===== config.mk =====
export PLATFORM = asap7
export DESIGN_NAME = spi_master_flat
export DESIGN_NICKNAME = d
export VERILOG_FILES = /design/src/rtl/spi_pkg.sv /design/src/rtl/spi_master_if.sv /design/src/rtl/spi_clk_gen.sv /design/src/rtl/spi_master.sv /design/src/flat_wrapper.sv
export SDC_FILE = /design/constraint.sdc
export NUM_CORES = 1
export LEC_CHECK = 0
export ABC_CLOCK_PERIOD_IN_PS = 595
export BUFFER_PORTS_ARGS = -buffer_cell BUFx4_ASAP7_75t_R
export CORE_ASPECT_RATIO = 1.2
export CORE_MARGIN = 2
export CORE_UTILIZATION = 45
export CORNER = TC
export CTS_CLUSTER_SIZE = 12
export DETAILED_ROUTE_END_ITERATION = 8
export GPL_TIMING_DRIVEN = 0
export HOLD_SLACK_MARGIN = 12.0
export PLACE_DENSITY = 0.67
export SLEW_MARGIN = 5
export SYNTH_ARGS = -nofsm -noshare
export SYNTH_HDL_FRONTEND = slang
export SYNTH_SLANG_ARGS = --single-unit

===== constraint.sdc =====
# times in ps, capacitances in fF
create_clock -name clk -period 595 [get_ports clk]
set_input_delay 59.5 -clock clk [delete_from_list [all_inputs] [get_ports clk]]
set_output_delay 59.5 -clock clk [all_outputs]
set_load 2 [all_outputs]

===== src/rtl/spi_pkg.sv =====
// Shared constants, frame layout helper and FSM state encoding for the SPI master.
// A frame is {6'b0, cmd, data}, shifted out MSB first.
package spi_pkg;

  localparam logic [1:0] CMD_NOP     = 2'b00;
  localparam logic [1:0] CMD_READ    = 2'b01;
  localparam logic [1:0] CMD_WRITE   = 2'b10;
  localparam logic [1:0] CMD_REPLACE = 2'b11;

  localparam int FRAME_BITS = 16;
  localparam int DATA_BITS  = 8;

  typedef enum logic [2:0] {IDLE, SETUP, HIGH, LOW, END} state_e;

  function automatic logic [FRAME_BITS-1:0] buildFrame(input logic [1:0] cmd,
                                                       input logic [DATA_BITS-1:0] data);
    return {{(FRAME_BITS-DATA_BITS-2){1'b0}}, cmd, data};
  endfunction

endpackage


===== src/rtl/spi_master_if.sv =====
// Host handshake plus four-wire SPI bus, bundled for the master and its counterpart.
interface spi_master_if;

  logic       start;
  logic [1:0] cmd;
  logic [7:0] tx_data;
  logic       busy;
  logic       done;
  logic [7:0] rx_data;
  logic       SCLK;
  logic       CS;
  logic       SDO;
  logic       SDI;

  modport master (
    input  start, cmd, tx_data, SDI,
    output busy, done, rx_data, SCLK, CS, SDO
  );

  modport slave (
    output start, cmd, tx_data, SDI,
    input  busy, done, rx_data, SCLK, CS, SDO
  );

endinterface


===== src/rtl/spi_clk_gen.sv =====
// Half-period timer: o_tick pulses on the last system cycle of each SCLK phase.
module spi_clk_gen #(
  parameter int CLK_DIV = 2
) (
  input  logic clk,
  input  logic rst,
  input  logic i_clear,
  input  logic i_enable,
  output logic o_tick
);

  localparam int CNT_W = $clog2(CLK_DIV + 1);
  localparam logic [CNT_W-1:0] LAST = CNT_W'(CLK_DIV - 1);

  logic [CNT_W-1:0] r_cnt;

  assign o_tick = i_enable && (r_cnt == LAST);

  always_ff @(posedge clk or posedge rst) begin
    if (rst) begin
      r_cnt <= '0;
    end else if (i_clear || !i_enable || o_tick) begin
      r_cnt <= '0;
    end else begin
      r_cnt <= r_cnt + 1'b1;
    end
  end

endmodule


===== src/rtl/spi_master.sv =====
// SPI master: one 16-bit command+data frame per accepted start, SCLK idle low,
// SDO changes on SCLK fall, SDI captured on the edge that raises SCLK.
module spi_master
  import spi_pkg::*;
#(
  parameter int CLK_DIV = 2
) (
  input logic          clk,
  input logic          rst,
  spi_master_if.master bus
);

  state_e                r_state;
  logic [FRAME_BITS-2:0] r_frame;
  logic [4:0]            r_bitCnt;
  logic [DATA_BITS-1:0]  r_rx;
  logic                  r_busy;
  logic                  r_done;
  logic                  r_sclk;
  logic                  r_cs;
  logic                  r_sdo;

  logic                  w_accept;
  logic                  w_phaseActive;
  logic                  w_tick;
  logic [4:0]            w_nextCnt;
  logic [FRAME_BITS-1:0] w_newFrame;

  assign w_accept      = (r_state == IDLE) && bus.start;
  assign w_phaseActive = (r_state == SETUP) || (r_state == HIGH) || (r_state == LOW);
  assign w_nextCnt     = r_bitCnt + 5'd1;
  assign w_newFrame    = buildFrame(bus.cmd, bus.tx_data);

  spi_clk_gen #(.CLK_DIV(CLK_DIV)) u_clkGen (
    .clk      (clk),
    .rst      (rst),
    .i_clear  (w_accept),
    .i_enable (w_phaseActive),
    .o_tick   (w_tick)
  );

  // r_frame holds only the not-yet-driven bits; bit 15 goes straight to SDO on accept.
  always_ff @(posedge clk or posedge rst) begin
    if (rst) begin
      r_state  <= IDLE;
      r_frame  <= '0;
      r_bitCnt <= '0;
      r_rx     <= '0;
      r_busy   <= 1'b0;
      r_done   <= 1'b0;
      r_sclk   <= 1'b0;
      r_cs     <= 1'b1;
      r_sdo    <= 1'b0;
    end else begin
      r_done <= 1'b0;
      case (r_state)
        IDLE: begin
          if (bus.start) begin
            r_frame  <= w_newFrame[FRAME_BITS-2:0];
            r_sdo    <= w_newFrame[FRAME_BITS-1];
            r_cs     <= 1'b0;
            r_busy   <= 1'b1;
            r_bitCnt <= '0;
            r_state  <= SETUP;
          end
        end
        SETUP, LOW: begin
          if (w_tick) begin
            if (r_state == LOW && r_bitCnt == 5'(FRAME_BITS)) begin
              r_cs    <= 1'b1;
              r_done  <= 1'b1;
              r_busy  <= 1'b0;
              r_state <= END;
            end else begin
              r_sclk   <= 1'b1;
              r_bitCnt <= w_nextCnt;
              // Data-phase rises sample the slave's SDO before the slave shifts it.
              if (w_nextCnt > 5'(DATA_BITS)) begin
                r_rx <= {r_rx[DATA_BITS-2:0], bus.SDI};
              end
              r_state <= HIGH;
            end
          end
        end
        HIGH: begin
          if (w_tick) begin
            r_sclk  <= 1'b0;
            r_frame <= {r_frame[FRAME_BITS-3:0], 1'b0};
            r_sdo   <= (r_bitCnt < 5'(FRAME_BITS)) ? r_frame[FRAME_BITS-2] : 1'b0;
            r_state <= LOW;
          end
        end
        END: begin
          r_state <= IDLE;
        end
        default: begin
          r_state <= IDLE;
        end
      endcase
    end
  end

  assign bus.busy    = r_busy;
  assign bus.done    = r_done;
  assign bus.rx_data = r_rx;
  assign bus.SCLK    = r_sclk;
  assign bus.CS      = r_cs;
  assign bus.SDO     = r_sdo;

endmodule

===== src/flat_wrapper.sv =====
// flat-port wrapper written by rule: the top's interface ports become plain ports
module spi_master_flat import spi_pkg::*;
#(
  parameter int CLK_DIV = 2
)
  (clk, rst, bus_start, bus_cmd, bus_tx_data, bus_SDI, bus_busy, bus_done, bus_rx_data, bus_SCLK, bus_CS, bus_SDO);
  spi_master_if bus_i ();
  input logic clk;
  input logic rst;
  input wire logic [$bits(bus_i.start)-1:0] bus_start;
  input wire logic [$bits(bus_i.cmd)-1:0] bus_cmd;
  input wire logic [$bits(bus_i.tx_data)-1:0] bus_tx_data;
  input wire logic [$bits(bus_i.SDI)-1:0] bus_SDI;
  output wire logic [$bits(bus_i.busy)-1:0] bus_busy;
  output wire logic [$bits(bus_i.done)-1:0] bus_done;
  output wire logic [$bits(bus_i.rx_data)-1:0] bus_rx_data;
  output wire logic [$bits(bus_i.SCLK)-1:0] bus_SCLK;
  output wire logic [$bits(bus_i.CS)-1:0] bus_CS;
  output wire logic [$bits(bus_i.SDO)-1:0] bus_SDO;
  assign bus_i.start = bus_start;
  assign bus_i.cmd = bus_cmd;
  assign bus_i.tx_data = bus_tx_data;
  assign bus_i.SDI = bus_SDI;
  assign bus_busy = bus_i.busy;
  assign bus_done = bus_i.done;
  assign bus_rx_data = bus_i.rx_data;
  assign bus_SCLK = bus_i.SCLK;
  assign bus_CS = bus_i.CS;
  assign bus_SDO = bus_i.SDO;
  spi_master #(.CLK_DIV(CLK_DIV)) u_core (.clk(clk), .rst(rst), .bus(bus_i));
endmodule

## Word level (Yosys, flattened, before mapping)

Cells that the tools add are included.

| storage, ports and cells | value |
|---|---|
| logic and storage cells | 75 |
| memories | 0 |
| memory bits (writable) | 0 |
| input bits | 14 |
| bits in read-only memories | 0 |
| output and inout bits | 13 |
| bits in registers | 38 |
| bits in latches | 0 |

| operators by class | value |
|---|---|
| div/mod/pow operators | 0 |
| shift operators | 0 |
| magnitude comparators | 2 |
| reductions and logical operators | 19 |
| $add $sub $neg | 2 |
| bitwise logic cells | 1 |
| muxes and demuxes | 31 |
| multipliers | 0 |
| eq/ne operators | 10 |

Operators with widths:

| cell | number |
|---|---|
| 2-to-1 mux 15 bit | 2 |
| case mux 15 bit (2 select lines) | 1 |
| AND reduction 4 bit | 4 |
| 2-to-1 mux 5 bit | 3 |
| 2-to-1 mux 1 bit | 14 |
| 2-to-1 mux 3 bit | 4 |
| case mux 5 bit (2 select lines) | 1 |
| case mux 3 bit (3 select lines) | 1 |
| != test 2 bit, second input constant | 4 |
| case mux 1 bit (2 select lines) | 4 |
| equality test 3 x 2 -> 1 bit, second input constant | 2 |
| AND reduction 3 bit | 2 |
| nonzero test 2 bit | 3 |
| adder 5 x 1 -> 5 bit, second input constant | 1 |
| equality test 5 bit, second input constant | 1 |
| greater-than comparator 5 x 4 -> 1 bit, second input constant | 1 |
| < comparator 5 bit, second input constant | 1 |
| logical OR 1 bit | 4 |
| equality test 3 x 1 -> 1 bit, second input constant | 1 |
| logical AND 1 bit | 3 |
| logical NOT 3 bit | 1 |
| adder 2 x 1 -> 2 bit, second input constant | 1 |
| equality test 2 x 1 -> 1 bit, second input constant | 1 |
| 2-to-1 mux 2 bit | 1 |
| other kinds (4) | 4 |

## Longest topological paths before layout

Gate-level depths: netlist (run 1).

| logic depth | value |
|---|---|
| depth in word-level cells | 7 |
| mapped depth | 6 |
| gate-level depth less buffers | 4 |

## Cells and area by module

A second synthesis (run 1) with hierarchy kept.

| unflattened totals | value |
|---|---|
| cells, all modules | 199 |
| area total of the unflattened synthesis | 29.102 um^2 |

Modules (own cells, without submodules):

| module | sequential area each (um^2) | cells an instance | area an instance (um^2) | instances |
|---|---|---|---|---|
| spi_master | 13.647 | 189 | 27.804 | 1 |
| spi_clk_gen | 0.758 | 10 | 1.298 | 1 |

## Worst setup path before layout (run 1)

No wires, ideal clock.

| timing | value |
|---|---|
| path kind | reg2reg |
| start | reg u_core.r_state[0] |
| end | reg u_core.r_frame[11] |
| buffers on the path | 1 |
| path slack | 324.8 ps |
| library setup time | 26.8 ps |
| arrival time | 243.4 ps |
| stages on the path, launching flop included | 6 |
| path through | DFFASRHQNx1 NAND2x2 OR4x2 BUFx6f OR4x1 OAI21x1 |

| between the ends | value |
|---|---|
| cells in the longest elaborated chain, start to end | 6 |

Ends and longest elaborated chain:

| what | RTL line | text |
|---|---|---|
| from (decl) | spi_master.sv:13 | `state_e r_state;` |
| from (signal assigned) | spi_master.sv:45 | `r_state <= IDLE;` |
| from (signal assigned) | spi_master.sv:64 | `r_state <= SETUP;` |
| from (signal assigned) | spi_master.sv:73 | `r_state <= END;` |
| equality test 3 x 1 -> 1 bit or equality test 3 x 2 -> 1 bit (tied branches) | spi_master.sv:30, spi_master.sv:56 |  |
| logical OR 1 bit (2 in a row) | spi_master.sv:30 | `assign w_phaseActive = (r_state == SETUP) \|\| (r_state == HIGH) \|\| (r_state == LOW);` |
| logical AND 1 bit | spi_clk_gen.sv:17 | `assign o_tick = i_enable && (r_cnt == LAST);` |
| != test 2 bit (no source line) | - |  |
| AND reduction 3 bit (no source line) | - |  |
| to (signal assigned) | spi_master.sv:59 | `r_frame <= w_newFrame[FRAME_BITS-2:0];` |
| to (signal assigned) | spi_master.sv:88 | `r_frame <= {r_frame[FRAME_BITS-3:0], 1'b0};` |
| to (decl) | spi_master.sv:14 | `logic [FRAME_BITS-2:0] r_frame;` |

Parallel ways exist; a longest one is shown, timed or not.
A chain may end at the register's enable or synchronous reset.

## Final worst setup path (run 1)

| timing | value |
|---|---|
| start | reg u_core.r_state[0] |
| end | reg u_core.r_frame[10] |

The elaborated chain is that of the path after synthesis.

==> results by group, run 1 <==
Status
  • Status: finished clean

Setup path
  • Worst setup path class: reg2reg
  • Delay-heaviest family, CP: simple AND/OR/NAND/NOR gates
  • CP Capture Type: flop
  • CP Launch Type: flop
  • Worst path cell trace: NAND2x2 > OR4x2 > BUFx6f > OR4x1 > OAI21x1
  • Worst path bufs/invs: 1
  • Arrival @ worst endpoint: 327 ps
  • Slowest cell on crit path: DFFASRHQNx1
  • CP peak stage delay: 90 ps
  • Max FO, Critical Path: 10
  • Req. time, crit path: about 630 ps

STA
  • Fmax: 3.431 GHz
  • Finish-stage setup viols: 0
  • Min Tclk post-route: 291.4 ps
  • Clk_skew: 4.689 ps
  • Total negative setup slack: 0 ps
  • Fin crit share: 48.98%
  • Slew HR: 69.79%
  • Slew of the pin with the lowest slew margin: 96.66 ps
  • Final hold vios: 0
  • RSZ-0062 raised after global routing: no
  • Slew Limit Fails: 0

Logic synthesis
  • Post-synthesis xor/xnor area fraction: 0%
  • Leading area contributor after synthesis: DFFASRHQNx1
  • Syn_area_per_cell: 0.1482 um2
  • Synth Instances: 192
  • Post-synthesis adder-cell area fraction: 0%
  • Simple-Gate Fraction of Synth Area: 17.02%
  • Combinational family with the most area after synthesis: compound AO/OA/AOI/OAI gates
  • Primary FF master, synth: DFFASRHQNx1
  • Seq/Total Area, Yosys: 50.64%
  • Number of synthesis warnings: 1
  • Yosys top cell area share: approximately half
  • Yosys cell types: 28
  • Post-Syn Area: 28.45 um2
  • #FFs+latches synth: 38
  • Largest cells by area after synthesis: DFFASRHQNx1 (51%), OA21x2 (7.5%), AO221x1 (6.2%), INVx1 (5.7%), AND4x1 (3.6%)
  • Async SR Flop Fraction: between 90% and 100%
  • Compound-cell area share of the yosys netlist: 23.42%

Global routing
  • Vias in the first global route: 1,824
  • GRT Util Overall: between 4 and 5%
  • Total congestion overflow: 0
  • First-pass GRT wire length: 876 um
  • Largest net degree at the start of global routing: 26

Final layout
  • Final core utilization: 59.01%
  • Finished Layout Cells: 326
  • Antenna fix cells: 0
  • # fillers: 342
  • Area of the multi-input gates: between 10 and 15 um2
  • Register area: 14.41 um2
  • Post-layout nets: roughly 280
  • Area delta synth->final: 24.70%
  • Share of cells above drive strength 1: 30.68%
  • Commonest cells after routing, fill and taps aside: DFFASRHQNx1 (38), TIEHIx1 (38), INVx1 (36)

Clocking
  • Clock-pin slew on the worst setup and hold paths: ~38 ps
  • Root Buffer Master: BUFx2
  • Post-CTS Hold Buffers: 0
  • Clk sink count: 38
  • H-Tree Depth: 2
  • Post-CTS Setup Inserts: 0
  • Worst-skew pair later-pin latency: 54 ps
  • CTS tree: done
  • # resized after CTS: 0
  • Number of buffers created by CTS: 5
  • Max clock buf depth: 2

Floorplanning
  • Initial Utilization: 47.32%
  • Die width: between 10 and 15 um
  • Rows: 31
  • Vert. Die Dim: 12.71 um
  • IO Count: 27
  • Core area: between 60 and 70 um2
  • DIE AREA: approximately 140 um2

Routing
  • DRT Wirelength: 525 um
  • DRC: 0
  • Via count: 1,967
  • M4 Wirelength: 40 um
  • M3 Routed Length: 263 um
  • Starting DRC count in detailed routing: 62
  • WL/cell: between 1.5 and 2 um
  • Pre-antenna DRT Iters: 4
  • Routed Antenna Nets: 0
  • Wl on M2: 200 um
  • Routed vias/inst: 6.034

Placement
  • Inst Count DP: approximately 320
  • Final RePlAce weighted congestion: 0.5319
  • IO Port Bufs: 26
  • Post-DP HPWL: 395.2 um

Job
  • Max Cap Violations: 0

Pwr
  • Peak supply drop: about 1.9 mV
  • PD cells: between 9000 and 10,000 nW/um2
  • Pleak: between 0.02 and 0.025 uW

Worst hold path
  • Hold Crit Class: in2async
## synth_stat cells, types with 5 or more instances
library cell and n:
AND4x1 10, AOI21x1 8, OA21x2 21, INVx1 37, AND2x2 8, OR4x1 7, AO221x1 12, BUFx2 6
DFFASRHQNx1 38, AO21x1 5, AND3x1 5, OAI21x1 7
## worst paths after layout
path,end,slack [ps],from,depth (start not counted)
setup / recovery,u_core.r_frame[10]$_DFFE_PP0P_,304,u_core.r_state[0]$_DFFE_PP0P_,5
hold / removal,u_core.bus.rx_data[5]$_DFFE_PP0P_,16,rst,2
setup reg to reg,u_core.r_frame[10]$_DFFE_PP0P_,304,u_core.r_state[0]$_DFFE_PP0P_,5
hold reg to reg,u_core.r_frame[14]$_DFFE_PP0P_,53,u_core.r_frame[14]$_DFFE_PP0P_,1
max in group asynchronous,u_core.bus.CS$_DFFE_PP1P_,501,rst,3
min in group clk,u_core.r_frame[0]$_DFFE_PP0P_,28,bus_tx_data[0],2
## layout make-up
| cell class | count | share of cell area, % |
|---|---|---|
| clock inverters | 3 | 0.6987 |
| inverters | 37 | 4.603 |
| plain buffers | 10 | 2.466 |
| multi-input cells | 106 | 32.43 |
| well taps | 62 | 5.097 |
| clock buffers | 5 | 1.028 |
| tie cells | 38 | 4.686 |
| flip-flops and latches | 38 | 40.61 |
| repair buffers | 27 | 8.385 |
## power by group
group          switching [uW]  internal [uW]
logic                    80.6           82.6
registers                23.7            109
clock network            27.4           11.1
total                     132            202
## sequential cells by signal (all words and copies together) (netlist names)
| register | flops |
|---|---|
| u_core.bus.CS | 1 |
| u_core.r_frame | 15 |
| u_core.bus.SCLK | 1 |
| u_core.bus.SDO | 1 |
| u_core.u_clkGen.r_cnt | 2 |
| u_core.bus.busy | 1 |
| u_core.r_state | 3 |
| u_core.r_bitCnt | 5 |
| u_core.bus.rx_data | 8 |
| u_core.bus.done | 1 |
## kinds of logic (layout without fill, tap and decap cells)
group / count (synthesis) / in the layout
buffers and inverters: 47 / 82
AND/OR/NAND/NOR: 49 / 49
AO/OA/AOI/OAI: 57 / 57
other: 1 / 38
flip-flops: 38 / 38
## metal layers
layer  vias to the layer above  share of wire, %  global-route usage [%]
M7                           -                 0                       0
M2                        1075                38                   10.33
M1                         772                 -                       -
M3                         101                50                   8.981
M4                          19               7.6                   1.730
M6                           0                 0                       0
M5                           0               3.6                   1.526
## through the flow
step           hold WS (ps)  power [uW]  area, um2  setup WS [ps]
2_1_floorplan         53.69       261.0      30.06          324.8
3_3_place_gp          55.59       296.9      34.53          307.1
3_5_place_dp          55.80       298.5      34.86          308.3
4_1_cts               15.33       335.9      35.47          306.3
5_1_grt               14.04       348.1      35.47          296.9
6_report              16.07       333.9      35.47          303.6
Note: power is estimated with default switching activity, not from simulation.
==> run 2: changes to the inputs <==
Settings changed: ABC_CLOCK_PERIOD_IN_PS 595 to 280.
Clock period 595 ps to 280 ps, I/O delays scaled along.
==> results by group, run 2 (synthesized netlist as in run 1, its figures left out) <==
Status
  • Status: finished clean

STA
  • Min Tclk post-route: 272.0 ps (-19.42 ps)
  • Final hold vios: 0 (unchanged)
  • RSZ-0062 raised after global routing: no
  • Slew HR: 69.52% (-0.27 points)
  • Fin crit share: 97.15% (+48 points)
  • Slew of the pin with the lowest slew margin: 97.54 ps (+0.8797 ps)
  • Finish-stage setup viols: 0 (unchanged)
  • Slew Limit Fails: 0 (unchanged)
  • Fmax: 3.676 GHz (+7.1%)
  • Clk_skew: 4.609 ps (-0.07957 ps)

Pwr
  • Sw frac: 39.34% (-0.11 points)
  • Gate power share: 49.4% (+0.5 points)
  • Sequential Power Share: 39.1% (-0.5 points)
  • Sw power: 280.6 uW (+110%)
  • Pleak: 0.02526 uW (+2.4%)
  • Peak supply drop: 3.840 mV (+110%)
  • Int Pwr: 432.7 uW (+110%)
  • PD cells: 19,850 nW/um2 (+110%)
  • Clock power share: 11.5% (about the same)

Final layout
  • Commonest cells after routing, fill and taps aside: DFFASRHQNx1 (38), TIEHIx1 (38), INVx1 (36)
  • Finished Layout Cells: 332 (+1.8%)
  • # fillers: 341 (-0.29%)
  • Area delta synth->final: 26.34%
  • Post-layout nets: 283 (+2.2%)
  • Fin area: 35.94 um2 (+1.3%)
  • Largest Register: u_core.r_frame
  • Antenna fix cells: 0 (unchanged)
  • Final core utilization: 59.79% (+0.78 points)
  • Max FFs per register: 15 (unchanged)
  • Share of cells above drive strength 1: 32.22% (+1.5 points)

Global routing
  • Total congestion overflow: 0 (unchanged)
  • GRT Util Overall: 4.655% (+0.039 points)
  • First-pass GRT wire length: 884 um (+0.91%)
  • Largest net degree at the start of global routing: 26 (unchanged)
  • Vias in the first global route: 1,851 (+1.5%)

Clocking
  • Worst-skew pair later-pin latency: 54 ps (about the same)
  • Clock-pin slew on the worst setup and hold paths: 39 ps (about the same)
  • CTS tree: done
  • Number of buffers created by CTS: 5 (unchanged)
  • Root Buffer Master: BUFx2
  • Max clock buf depth: 2 (unchanged)
  • # resized after CTS: 0 (unchanged)
  • H-Tree Depth: 2 (unchanged)
  • Clk sink count: 38 (unchanged)

Setup path
  • Crit Reg-Reg Endpoint: u_core.r_frame[12]$_DFFE_PP0P_
  • Max FO, Critical Path: 10 (unchanged)
  • Worst path cell trace: NAND2x2 > OR4x2 > BUFx6f > OR4x1 > OAI21x1
  • CP Capture Type: flop
  • Worst path bufs/invs: 1 (unchanged)
  • Req. time, crit path: 315 ps (-315 ps)
  • CP peak stage delay: 79 ps (-11 ps)
  • Worst setup path class: reg2reg
  • CP Launch Type: flop
  • R2r startpoint: u_core.r_state[0]$_DFFE_PP0P_
  • Worst Reg-to-Reg Cells: 5 (unchanged)
  • Delay-heaviest family, CP: simple AND/OR/NAND/NOR gates
  • Arrival @ worst endpoint: 307 ps (-19 ps)
  • Reg2reg setup slack: 8 ps (-296 ps)
  • Slowest cell on crit path: DFFASRHQNx1
  • Crit. Startpoint: u_core.r_state[0]$_DFFE_PP0P_

Floorplanning
  • Rows: 31 (unchanged)
  • Vert. Die Dim: 12.71 um (unchanged)
  • IO Count: 27 (unchanged)
  • Initial Utilization: 47.32% (unchanged)
  • Die width: 11.26 um (unchanged)
  • DIE AREA: 143.1 um2 (unchanged)
  • Core area: 60.11 um2 (unchanged)

Placement
  • Placed Instance Area: 34.86 um2 (unchanged)
  • Final RePlAce weighted congestion: 0.5319 (unchanged)
  • IO Port Bufs: 26 (unchanged)
  • Post-DP HPWL: 395.2 um (unchanged)
  • Inst Count DP: 318 (unchanged)

Routing
  • M4 Wirelength: 43 um (+7.5%)
  • Routed Antenna Nets: 0 (unchanged)
  • Starting DRC count in detailed routing: 71 (+15%)
  • Routed vias/inst: 6.105 (+1.2%)
  • Via count: 2,027 (+3.1%)
  • WL/cell: 1.602 um (-0.50%)
  • M3 Routed Length: 269 um (+2.3%)
  • DRT Wirelength: 532 um (+1.3%)
  • DRC: 0 (unchanged)
  • Wl on M2: 199 um (-0.50%)
  • Pre-antenna DRT Iters: 4 (unchanged)

Worst hold path
  • Hold path startpoint: bus_SDI
  • Hold depth: 4
  • Hold EP: u_core.bus.rx_data[0]$_DFFE_PP0P_
  • Hold Crit Class: in2reg

Job
  • Max Cap Violations: 0 (unchanged)
[run 2: cell types whose count changed in the layout (fill, tap and decap cells not counted)]
cell / before / now
BUFx3: 2 / 4
BUFx2: 11 / 15
[run 2: area by class of cell]
cell class	count	area, um2	share of cell area [%]
repair buffers	33	3.441	9.574
well taps	62	1.808	5.030
clock inverters	3	0.2479	0.6897
tie cells	38	1.662	4.625
multi-input cells	106	11.50	32.01
clock buffers	5	0.3645	1.014
inverters	37	1.633	4.544
flip-flops and latches	38	14.41	40.08
plain buffers	10	0.8748	2.434
[run 2: tightest hold or removal path, stage by stage]
cell and delay [ps]:
BUFx4 22, INVx1 7, AND4x1 27, AOI21x1 9
[run 2: power by group through the flow]
stage               Clock [uW]  Combinational (uW)  Sequential (uW)
global placement             0                 345              286
floorplan                    0                 275              280
finish                    81.8                 353              279
CTS                       84.1                 355              279
detailed placement           0                 348              286
global route              88.0                 373              283
[run 2: how the worst max path moves through the flow]
| stage | endpoint | slack (ps) | cells past startpoint |
|---|---|---|---|
| 2_1_floorplan | u_core.r_frame[11]$_DFFE_PP0P_ | 10 | 5 |
| 3_3_place_gp | u_core.r_frame[14]$_DFFE_PP0P_ | -8 | 5 |
| 3_5_place_dp | u_core.r_frame[10]$_DFFE_PP0P_ | -7 | 5 |
| 4_1_cts | u_core.r_frame[12]$_DFFE_PP0P_ | 6 | 5 |
| 5_1_grt | u_core.r_frame[2]$_DFFE_PP0P_ | 0.1 | 5 |
| 6_report | u_core.r_frame[12]$_DFFE_PP0P_ | 8 | 5 |
[run 2: layer usage]
layer | global-route usage [%] | share of wire [%]
M6 | 0 | 0
M4 | 1.730 | 8.1
M3 | 9.169 | 51
M5 | 1.526 | 3.6
M7 | 0 | 0
M2 | 10.31 | 37
[run 2: per-stage QoR]
| stage | worst slack (ps) | total power (uW) | hold WS, ps | TNS [ps] |
|---|---|---|---|---|
| 6_report | 7.990 | 713.4 | 16.29 | 0 |
| 5_1_grt | 0.1319 | 744.1 | 13.60 | 0 |
| 4_1_cts | 6.400 | 718.2 | 13.53 | 0 |
| 3_5_place_dp | -6.682 | 634.2 | 52.22 | -30.32 |
| 3_3_place_gp | -7.941 | 630.9 | 55.59 | -45.21 |
| 2_1_floorplan | 9.835 | 554.7 | 35.90 | 0 |
[run 2: timing repair]
action | in CTS | in global routing
hold endpoints to repair | 14 | 0
pin swaps | 0 | 1
setup buffers | 2 | 0
gates cloned | 0 | 0
hold buffers | 4 | 0
endpoints found under the setup margin | 9 | 9
==> run 3: changes to the inputs <==
Settings changed: CORE_UTILIZATION 45 to 50, PLACE_DENSITY 0.67 to 0.73.
==> results by group, run 3 (synthesized netlist as in run 1, its figures left out) <==
Status
  • Status: finished clean

Global routing
  • First-pass GRT wire length: 883 um (-0.11%)
  • GRT Util Overall: 4.982% (+0.33 points)
  • Total congestion overflow: 0 (unchanged)
  • Vias in the first global route: 1,929 (+4.2%)
  • Largest net degree at the start of global routing: 16 (-38%)

Routing
  • Routed Antenna Nets: 0 (unchanged)
  • Wl on M2: 196 um (-1.5%)
  • WL/cell: 1.611 um (+0.53%)
  • DRC: 0 (unchanged)
  • Top layer in use: M5
  • Via count: 2,031 (+0.20%)
  • Starting DRC count in detailed routing: 116 (+63%)
  • M4 Wirelength: 34 um (-21%)
  • Routed vias/inst: 6.173 (+1.1%)
  • M3 Routed Length: 278 um (+3.3%)
  • Pre-antenna DRT Iters: 2 (-2)
  • DRT Wirelength: 530 um (-0.38%)

Final layout
  • Post-layout nets: 283 (unchanged)
  • Fin area: 35.82 um2 (-0.32%)
  • Share of cells above drive strength 1: 31.60% (-0.62 points)
  • Largest Register: u_core.r_frame
  • Antenna fix cells: 0 (unchanged)
  • Final core utilization: 65.00% (+5.2 points)
  • Commonest cells after routing, fill and taps aside: DFFASRHQNx1 (38), TIEHIx1 (38), INVx1 (37)
  • # fillers: 310 (-9.1%)
  • Area delta synth->final: 25.93%
  • Finished Layout Cells: 329 (-0.90%)
  • Max FFs per register: 15 (unchanged)

STA
  • Final worst slack: 7.041 ps (-0.9483 ps)
  • RSZ-0062 raised after global routing: no
  • Finish-stage setup viols: 0 (unchanged)
  • Final hold vios: 0 (unchanged)
  • Slew HR: 62.64% (-6.9 points)
  • Slew Limit Fails: 0 (unchanged)
  • Clk_skew: 4.478 ps (-0.1313 ps)
  • Min Tclk post-route: 273.0 ps (+0.9483 ps)
  • Hold Slack: 18.44 ps (+2.154 ps)
  • Fin crit share: 97.49% (+0.34 points)
  • Slew of the pin with the lowest slew margin: 119.6 ps (+22.03 ps)
  • Fmax: 3.664 GHz (-0.35%)

Floorplanning
  • Initial Utilization: 51.61% (+4.3 points)
  • IO Count: 27 (unchanged)
  • Vert. Die Dim: 12.26 um (-3.5%)
  • DIE AREA: 133.5 um2 (-6.7%)
  • Core area: 55.11 um2 (-8.3%)
  • Die width: 10.89 um (-3.3%)
  • Rows: 30 (-3.2%)

Setup path
  • Reg2reg setup slack: 7 ps (about the same)
  • Setup crit end: u_core.r_frame[14]$_DFFE_PP0P_
  • Crit. Startpoint: u_core.r_state[0]$_DFFE_PP0P_
  • Crit Reg-Reg Endpoint: u_core.r_frame[14]$_DFFE_PP0P_
  • Worst Reg-to-Reg Cells: 5 (unchanged)
  • Worst setup path class: reg2reg
  • CP Launch Type: flop
  • CP Capture Type: flop
  • Slowest cell on crit path: DFFASRHQNx1
  • Max FO, Critical Path: 10 (unchanged)
  • Worst path cell trace: NAND2x2 > OR4x2 > BUFx6f > OR4x1 > OAI21x1
  • CP peak stage delay: 80 ps (about the same)
  • R2r startpoint: u_core.r_state[0]$_DFFE_PP0P_
  • Req. time, crit path: 314 ps (about the same)
  • Arrival @ worst endpoint: 307 ps (about the same)

Pwr
  • Pleak: 0.02520 uW (-0.24%)
  • Peak supply drop: 4.475 mV (+17%)
  • PD cells: 20,000 nW/um2 (+0.76%)

Clocking
  • Clk sink count: 38 (unchanged)
  • CTS tree: done
  • Clock-pin slew on the worst setup and hold paths: 36 ps (-3 ps)
  • Root Buffer Master: BUFx2
  • Max clock buf depth: 2 (unchanged)
  • H-Tree Depth: 2 (unchanged)
  • Number of buffers created by CTS: 5 (unchanged)
  • Worst-skew pair later-pin latency: 52 ps (-2 ps)

Job
  • Max Cap Violations: 0 (unchanged)

Placement
  • Post-DP HPWL: 413 um (+4.5%)
  • Pre-CTS WS: -8.472 ps (-1.790 ps)
  • Final RePlAce weighted congestion: 0.5739 (+7.9%)
  • Inst Count DP: 317 (-0.31%)
  • IO Port Bufs: 26 (unchanged)
  • Placed Instance Area: 34.82 um2 (-0.13%)

Worst hold path
  • Hold Crit Class: in2async
-- run 3: changes by cell type in the layout (fill, tap and decap cells not counted), sizes merged --
| cell | change |
|---|---|
| BUF | +1 |
| INV | -2 |
-- run 3: how the worst min path moves through the flow --
stage,from,endpoint,slack (ps),cells after the start
3_3_place_gp,u_core.r_frame[14]$_DFFE_PP0P_,u_core.r_frame[14]$_DFFE_PP0P_,56,1
5_1_grt,bus_SDI,u_core.bus.rx_data[0]$_DFFE_PP0P_,18,4
4_1_cts,bus_tx_data[0],u_core.r_frame[0]$_DFFE_PP0P_,13,3
6_report,rst,u_core.bus.SCLK$_DFFE_PP0P_,18,3
2_1_floorplan,bus_tx_data[0],u_core.r_frame[0]$_DFFE_PP0P_,36,1
3_5_place_dp,u_core.r_frame[10]$_DFFE_PP0P_,u_core.r_frame[10]$_DFFE_PP0P_,56,1
-- run 3: cell type report --
type / count / area (um2) / area share, %
repair buffers: 33 / 3.397 / 9.483
tie cells: 38 / 1.662 / 4.640
clock inverters: 1 / 0.07290 / 0.2035
inverters: 37 / 1.618 / 4.518
well taps: 60 / 1.750 / 4.884
flip-flops and latches: 38 / 14.41 / 40.21
clock buffers: 6 / 0.5395 / 1.506
multi-input cells: 106 / 11.50 / 32.11
plain buffers: 10 / 0.8748 / 2.442
-- run 3: what timing repair did --
item / 4_1_cts / 5_1_grt
pin swaps: 0 / 1
setup buffers: 2 / 0
hold buffers: 2 / 1
resized for setup: 0 / 0
endpoints found under the hold margin: 13 / 1
gates cloned: 0 / 0
setup endpoints to repair: 17 / 8
-- run 3: power by group --
group          internal, uW  total (uW)  switching, uW
logic                   178         354            175
clock network          31.7        83.5           51.8
registers               231         279           48.4
total                   441         716            275
-- run 3: critical path: cells and delay by family (launching register included) --
family	cells	cell delay (ps)
compound gates	1	10
buf+inv	1	31
flops	1	80
simple gates	3	133
-- run 3: metrics by stage --
step	power [uW]	TNS, ps
final	716.5	0
after global routing	746.1	0
after CTS	719.3	0
after detailed placement	635.7	-45.42
after global placement	629.9	-39.65
after floorplan	554.7	0
-- run 3: per-layer routing --
layer,vias to the layer above,global-route usage (%)
M7,-,0
M1,783,-
M2,1131,10.26
M5,0,1.508
M4,19,1.390
M6,0,0
M3,98,10.89
